### config.mk
export PLATFORM = ihp-sg13g2
export DESIGN_NAME = tt_um_count_direction_decoder
export DESIGN_NICKNAME = d
export VERILOG_FILES = /design/src/rtl/count_dec_pkg.sv /design/src/rtl/code_glitch_filter.sv /design/src/rtl/tt_um_count_direction_decoder.sv
export SDC_FILE = /design/constraint.sdc
export NUM_CORES = 1
export LEC_CHECK = 0
export BUFFER_PORTS_ARGS = -buffer_cell sg13g2_buf_2
export CAP_MARGIN = 20
export CORE_MARGIN = 22
export CORE_UTILIZATION = 35
export CTS_BUF_LIST = sg13g2_buf_2
export DETAILED_ROUTE_END_ITERATION = 10
export GPL_TIMING_DRIVEN = 1
export PLACE_DENSITY = 0.6
export SYNTH_ARGS = -nofsm -noshare
export SYNTH_HDL_FRONTEND = slang
export SYNTH_SLANG_ARGS = --single-unit
export TNS_END_PERCENT = 10
### constraint.sdc
create_clock -name clk -period 1.6 [get_ports clk]
set_input_delay 0.16 -clock clk [delete_from_list [all_inputs] [get_ports clk]]
set_output_delay 0.16 -clock clk [all_outputs]
set_load 0.01 [all_outputs]
### src/rtl/count_dec_pkg.sv
// Shared constants and code conversion for the count direction decoder.
// GRAY_DECODE_EN selects Gray/quadrature decoding of the accepted code.
package count_dec_pkg;

   localparam logic [1:0] DELTA_NONE = 2'd0;
   localparam logic [1:0] DELTA_UP   = 2'd1;
   localparam logic [1:0] DELTA_SKIP = 2'd2;
   localparam logic [1:0] DELTA_DOWN = 2'd3;

   localparam int UIO_DIR   = 0;
   localparam int UIO_STEP  = 1;
   localparam int UIO_ERR   = 2;
   localparam int UIO_VALID = 3;

   localparam logic [7:0] UIO_OE_VAL = 8'h0F;

   // Map an accepted 2-bit code onto the binary counting order
   function automatic logic [1:0] to_bin(input logic [1:0] c);
`ifdef GRAY_DECODE_EN
      return {c[1], c[1] ^ c[0]};
`else
      return c;
`endif
   endfunction

endpackage

### src/rtl/code_glitch_filter.sv
// Two-flop synchronizer followed by a stability filter on a 2-bit code.
// Emits a single-cycle accept strobe once a code has held FILT_CYCLES edges.
module code_glitch_filter #(
   parameter int FILT_CYCLES = 2
) (
   input  logic       clk,
   input  logic       rst_n,
   input  logic [1:0] code,
   output logic       accept,
   output logic [1:0] accepted_code
);

   logic [1:0] sync1;
   logic [1:0] sync2;
   logic [1:0] sync_vld;
   logic [1:0] cand;
   logic       cand_vld;
   logic [3:0] cnt;
   logic       differs;

   // The valid pipeline keeps post-reset flop contents from counting as a sampled code
   assign differs       = !cand_vld || (sync2 != cand);
   assign accepted_code = sync2;

   always_comb begin
      accept = 1'b0;
      if (sync_vld[1]) begin
         if (differs) accept = (FILT_CYCLES == 1);
         else         accept = (cnt == 4'(FILT_CYCLES - 1));
      end
   end

   always_ff @(posedge clk or negedge rst_n) begin
      if (!rst_n) begin
         sync1    <= 2'b00;
         sync2    <= 2'b00;
         sync_vld <= 2'b00;
         cand     <= 2'b00;
         cand_vld <= 1'b0;
         cnt      <= 4'd0;
      end else begin
         sync1    <= code;
         sync2    <= sync1;
         sync_vld <= {sync_vld[0], 1'b1};
         if (sync_vld[1]) begin
            if (differs) begin
               cand     <= sync2;
               cand_vld <= 1'b1;
               cnt      <= 4'd1;
            end else if (cnt < 4'(FILT_CYCLES)) begin
               cnt <= cnt + 4'd1;
            end
         end
      end
   end

endmodule

### src/rtl/tt_um_count_direction_decoder.sv
// Tiny Tapeout tile decoding a 2-bit up/down count stream into a signed position.
// Build with GRAY_DECODE_EN defined to decode Gray/quadrature codes instead of binary.
module tt_um_count_direction_decoder
   import count_dec_pkg::*;
#(
   parameter int FILT_CYCLES = 2,
   parameter int POS_W       = 8
) (
   input  logic       clk,
   input  logic       rst_n,
   input  logic       ena,
   input  logic [7:0] ui_in,
   output logic [7:0] uo_out,
   input  logic [7:0] uio_in,
   output logic [7:0] uio_out,
   output logic [7:0] uio_oe
);

   logic             accept;
   logic [1:0]       acc_code;
   logic [1:0]       reference;
   logic [1:0]       delta;
   logic [POS_W-1:0] position;
   logic             dir;
   logic             step;
   logic             err;
   logic             valid;
   logic             clear;
   logic             unused_ok;

   assign clear     = ui_in[2];
   assign unused_ok = &{1'b0, ena, uio_in, ui_in[7:3]};

   code_glitch_filter #(
      .FILT_CYCLES(FILT_CYCLES)
   ) u_filter (
      .clk          (clk),
      .rst_n        (rst_n),
      .code         (ui_in[1:0]),
      .accept       (accept),
      .accepted_code(acc_code)
   );

   assign delta = to_bin(acc_code) - to_bin(reference);

   // Clear is applied last so it overrides any step taken on the same edge
   always_ff @(posedge clk or negedge rst_n) begin
      if (!rst_n) begin
         reference <= 2'b00;
         position  <= '0;
         dir       <= 1'b0;
         step      <= 1'b0;
         err       <= 1'b0;
         valid     <= 1'b0;
      end else begin
         step <= 1'b0;
         if (accept) begin
            reference <= acc_code;
            if (!valid) begin
               valid <= 1'b1;
            end else begin
               case (delta)
                  DELTA_UP: begin
                     position <= position + POS_W'(1);
                     dir      <= 1'b1;
                     step     <= 1'b1;
                  end
                  DELTA_DOWN: begin
                     position <= position - POS_W'(1);
                     dir      <= 1'b0;
                     step     <= 1'b1;
                  end
                  DELTA_SKIP: err <= 1'b1;
                  DELTA_NONE: ;
                  default: ;
               endcase
            end
         end
         if (clear) begin
            position <= '0;
            err      <= 1'b0;
            step     <= 1'b0;
         end
      end
   end

   always_comb begin
      uio_out            = 8'h00;
      uio_out[UIO_DIR]   = dir;
      uio_out[UIO_STEP]  = step;
      uio_out[UIO_ERR]   = err;
      uio_out[UIO_VALID] = valid;
   end

   assign uo_out = position[7:0];
   assign uio_oe = UIO_OE_VAL;

endmodule
==> flow_summary.yaml, run 1 <==
cts:
  clock_sinks: 27
  post_cts_resized: 0
  clk_path_buf_depth: 2
  post-cts-setup-buffers: 0
  htreeDepth: 2
  clkTransAtPathRegs_ns: 0.07
  clk_latency_ns: 0.21
  postCtsHoldBufs: 0
  cts_tree: "done"
  cts_root_buf: "buf_2"
  cts_made_buffers: 5
pwr:
  powerDensity_mw_per_mm2: 579
  total_leakage_power_nw: 280
  ir_worst_vdd_mv: 4.93
sta:
  hold_viol: 0
  fmax_mhz: 715
  slew_viol_final: 0
  relSlewSlack_pct: 91.2
  finalSetupViolCount: 0
  fin_skew_ns: 0.00783
  setup_tns_ns: 0
  fin_hold_ws_ns: 0.0369
  fin_crit_sh_pct: 87.4
  worstMarginPinSlew_ns: 0.220
  min_period_ns: 1.40
  drv_fanout: 0
  rsz0062_at_grt: "false"
  setup_ws_ns: 0.202
synthesis:
  synthXorXnorAreaFrac_pct: 3.51
  synthSimpleGateAreaFrac_pct: 17.7
  netlist.area_leader.share_pct: 53.4
  seq_area_frac_synth_pct: 53.4
  syn-instance-count: 134
  synth_comb_area_leader: "simple AND/OR/NAND/NOR gates"
  muxShareOfSynthArea_pct: 8.78
  syn_area_mm2: 0.00248
  netlist.top_cell.by_area: "dfrbpq_1"
  synthDistinctLibCells: 28
  syn_avg_cell_area_um2: 18.5
  synth-compound-area-share_pct: 6.29
  synth-seq-cells: 27
  synth_warnings: 1
  ys_top_cells_by_area: "dfrbpq_1 53%, mux2_1 8.8%, buf_1 5.6%"
status:
  outcome: "finished, final reports clean"
critical_path:
  end_kind: "flop"
  cp_num_buf_inv: 1
  cp_data_required_time_ns: 1.68
  cp_slowest_cell: "or3_1"
  setup.worst_path.class: "flop to flop"
  cp_max_fo: 8
  path_cells: "xnor2_1 -> nand3_1 -> or3_1 -> buf_1 -> or3_1 -> a21oi_1"
  critPathLaunchType: "flop"
  cp.arrival_ns: 1.48
  cpLargestDelayFamily: "simple AND/OR/NAND/NOR gates"
  crit_top_cell: "or3_1"
  slowest_delay_ns: 0.28
min_path:
  hold_class: "input port to flop"
grt:
  grt.overflow.total: 0
  grt_pass1_vias: 915
  antenna_found_initial: 0
  grt_pass1_wl_mm: 5.95
  track_usage_pct: 3.38
  grt_max_degree: 9
final_layout:
  fin_cells: 154
  final_util_pct: 37.5
  diodes: 0
  mostFrequentLayoutCells: "27 x dfrbpq_1, 21 x buf_2, 12 x mux2_1"
  final_common_cell: "dfrbpq_1"
  drive_above_1_share_pct: 13.6
  area_growth_pct: 5.64
  num-nets-final: 174
drt:
  detail_route.wl_per_cell_um: 24.1
  postRouteAntennaNets: 0
  via_count: 896
  wirelength_metal2_mm: 2.22
  drc: 0
  routed_wl_mm: 3.71
  wl_metal4_um: 18
  dr.pass1.iters: 4
  wl_metal3_mm: 1.47
  vias_per_cell: 5.82
  drt_iter0_drc: 51
floorplan:
  start_util_pct: 35.5
  die-height_um: 128
  core_area_mm2: 0.00699
  die_w_um: 128
  rows: 22
  die-area_mm2: 0.0164
  taps: 0
  ios: 43
place:
  gp_congestion: 0.492
  dpl.cell_count: 147
  pre_cts_slack_ns: 0.228
  portBuffers: 16
  dpl.hpwl_mm: 2.94
flow_run:
  drv_cap: 0
where the power goes:
group	internal (mW)	switching, mW
clock	0.0649	0.132
sequential	0.987	0.0359
combinational	0.156	0.140
total	1.21	0.308
cells by family (layout without fill, tap and decap cells):
kind of cell	Yosys count	in the layout
and+or+nand+nor	43	43
DFF	27	27
buffers and inverters	27	36
AOI/OAI and AO/OA	17	17
muxes	12	12
xor gates and xnor gates	6	6
other	2	13
metrics by stage:
step / total power [mW] / instance area (um2)
2_1_floorplan: 1.29 / 2560
3_3_place_gp: 1.33 / 2550
3_5_place_dp: 1.34 / 2550
4_1_cts: 1.53 / 2600
5_1_grt: 1.58 / 2620
6_report: 1.52 / 2620
registers in the layout, indices dropped and copies added (netlist names):
signal	flops
u_filter.cnt	4
u_filter.sync_vld	2
reference	2
err	1
u_filter.sync1	2
dir	1
u_filter.cand	2
step	1
uo_out	8
u_filter.accepted_code	2
u_filter.cand_vld	1
valid	1
cell type report:
class,instances,area (um2)
clock buffer,5,45.4
multi-input combinational,78,900
inverter,3,16.3
clock inverter,1,5.44
timing repair buffer,27,234
tie,13,94.3
sequential,27,1320
fill,454,4370
routing by layer:
layer	vias to the layer above	share of wire (%)	track usage [%]
Metal3	5	40	4.67
Metal4	0	0.49	0
Metal2	401	60	9.50
Metal1	490	-	-
Metal5	-	0	0
worst reg2reg max path: stages (launching register included):
cell and delay, ns:
dfrbpq_1 0.27, xnor2_1 0.14, nand3_1 0.18, or3_1 0.28
buf_1 0.17, or3_1 0.17, a21oi_1 0.07
Yosys cell counts:
cell type / number
inv_1: 3
buf_4: 1
a22oi_1: 1
tiehi: 1
or3_1: 10
and4_1: 3
mux2_1: 12
nor3_1: 2
nand4_1: 2
xor2_1: 3
nand2_1: 4
buf_16: 1
nand3_1: 5
buf_2: 3
o21ai_1: 7
a21oi_1: 9
and3_1: 1
nor4_1: 1
and2_1: 2
nand3b_1: 1
nor2_1: 5
nor2b_1: 1
or2_1: 3
dfrbpq_1: 27
buf_1: 19
tielo: 1
nand2b_1: 3
xnor2_1: 3
path summary, 6_finish.rpt:
kind                                                      from                             endpoint  slack [ns]  cells after the start
hold reg to reg                    u_filter.sync1[0]$_DFF_PN0_  u_filter.accepted_code[0]$_DFF_PN0_        0.20                      0
max in group asynchronous                                rst_n                uo_out[6]$_DFFE_PN0P_        1.05                      3
min in group asynchronous                                rst_n       u_filter.sync_vld[0]$_DFF_PN0_        0.17                      1
setup / recovery           u_filter.accepted_code[0]$_DFF_PN0_                uo_out[4]$_DFFE_PN0P_        0.20                      6
hold / removal                                        ui_in[0]          u_filter.sync1[0]$_DFF_PN0_        0.04                      1
setup reg to reg           u_filter.accepted_code[0]$_DFF_PN0_                uo_out[4]$_DFFE_PN0P_        0.20                      6
(Power assumes the default switching activity.)
==> inputs of run 2 (changes only) <==
BUFFER_PORTS_ARGS = -buffer_cell sg13g2_buf_1   (was -buffer_cell sg13g2_buf_2)
==> run 2 against run 1 <==
  * Combinational power about the same
  * Clock skew increased by 0.00075 ns
  * Sequential cell count stayed put
  * Sequential power barely moved
  * Hold slack better by 0.078 ns
  * Maximum frequency grew 5.2%
  * Non-clock buffer count grew 3
==> flow_summary.yaml, run 2 (synthesis results as in run 1) <==
place:
  portBuffers: 16
  dpl.hpwl_mm: 2.93
  gp_congestion: 0.489
  dpl.cell_count: 149
final_layout:
  fillCellCount: 461
  ff_latch_area_mm2: 0.00132
  drive_above_1_share_pct: 3.18
  final_common_cell: "buf_1"
  num-nets-final: 177
  fin_cells: 157
  final_util_pct: 37.5
  diodes: 0
  largest_reg_flops: 8
  mostFrequentLayoutCells: "28 x buf_1, 27 x dfrbpq_1, 12 x mux2_1"
  multiInputGateArea_um2: 900
  area_growth_pct: 5.71
cts:
  cts_made_buffers: 5
  cts_root_buf: "buf_2"
  clkTransAtPathRegs_ns: 0.08
  clk_latency_ns: 0.20
  clk_path_buf_depth: 2
  post_cts_resized: 0
  cts_tree: "done"
  htreeDepth: 2
  clock_sinks: 27
critical_path:
  cp_num_buf_inv: 1
  cp_data_required_time_ns: 1.67
  cp_max_fo: 6
  critPathLaunchType: "flop"
  cp.arrival_ns: 1.40
  crit_top_cell: "mux2_1"
  cp_slowest_cell: "mux2_1"
  end_kind: "flop"
  setup.worst_path.class: "flop to flop"
  path_cells: "xnor2_1 -> mux2_1 -> buf_1 -> mux2_1 -> or3_1 -> a21oi_1"
  cpLargestDelayFamily: "multiplexers"
  slowest_delay_ns: 0.24
grt:
  track_usage_pct: 3.30
  antenna_found_initial: 0
  grt_pass1_wl_mm: 5.93
  grt_max_degree: 9
  grt_pass1_vias: 973
  grt.overflow.total: 0
pwr:
  ir_worst_vdd_mv: 4.07
  total_leakage_power_nw: 279
  total_power_mw: 1.52
  powerDensity_mw_per_mm2: 579
sta:
  setup_tns_ns: 0
  fmax_mhz: 753
  fin_crit_sh_pct: 83.0
  rsz0062_at_grt: "false"
  hold_viol: 0
  drv_fanout: 0
  fin_skew_ns: 0.00858
  finalSetupViolCount: 0
  relSlewSlack_pct: 91.9
  min_period_ns: 1.33
  worstMarginPinSlew_ns: 0.204
  slew_viol_final: 0
drt:
  postRouteAntennaNets: 0
  routed_wl_mm: 3.82
  wirelength_metal2_mm: 2.31
  drt_iter0_drc: 52
  dr.pass1.iters: 4
  via_count: 906
  drc: 0
  wl_metal3_mm: 1.48
  detail_route.wl_per_cell_um: 24.3
  wl_metal4_um: 28
  vias_per_cell: 5.77
status:
  outcome: "finished, final reports clean"
floorplan:
  core_area_mm2: 0.00699
  start_util_pct: 35.5
  die-area_mm2: 0.0164
  rows: 22
  ios: 43
  die-height_um: 128
  taps: 0
  die_w_um: 128
flow_run:
  drv_cap: 0
min_path:
  hold_class: "input port to flop"
-- run 2: power breakdown --
group	switching [mW]	total, mW	internal (mW)
Sequential	0.0361	1.02	0.987
Clock	0.132	0.197	0.0649
Combinational	0.143	0.296	0.152
-- run 2: timing repair --
action / in CTS / in global routing
setup buffers: 0 / 0
hold buffers: 0 / 2
hold endpoints to repair: 0 / 2
-- run 2: final cells by class --
| type | instances | share of cell area, % |
|---|---|---|
| inverters | 3 | 0.623 |
| tie cells | 13 | 3.60 |
| clock buffers | 5 | 1.73 |
| flip-flops and latches | 27 | 50.5 |
| multi-input cells | 78 | 34.3 |
| repair buffers | 30 | 9.00 |
| clock inverters | 1 | 0.208 |
-- run 2: final timing paths --
path	from	end	slack [ns]	cells past startpoint
max	u_filter.accepted_code[1]$_DFF_PN0_	uo_out[3]$_DFFE_PN0P_	0.27	6
min	ui_in[2]	err$_DFFE_PN0P_	0.12	2
max reg2reg	u_filter.accepted_code[1]$_DFF_PN0_	uo_out[3]$_DFFE_PN0P_	0.27	6
min reg2reg	u_filter.sync1[0]$_DFF_PN0_	u_filter.accepted_code[0]$_DFF_PN0_	0.21	0
max in group asynchronous	rst_n	uo_out[6]$_DFFE_PN0P_	0.91	3
min in group asynchronous	rst_n	u_filter.accepted_code[1]$_DFF_PN0_	0.20	1
-- run 2: routing by layer --
layer,track usage (%),up-vias,part of all wire [%]
Metal5,0,-,0
Metal4,0,0,0.73
Metal3,4.83,8,39
Metal2,8.93,401,60
Metal1,-,497,-
-- run 2: through the flow --
step                worst slack, ns  hold WS [ns]  area [um2]
floorplan                     0.461         0.184        2560
global placement              0.325         0.185        2540
detailed placement            0.288         0.186        2540
CTS                           0.250        0.0152        2590
global route                  0.126         0.110        2620
finish                        0.271         0.115        2620
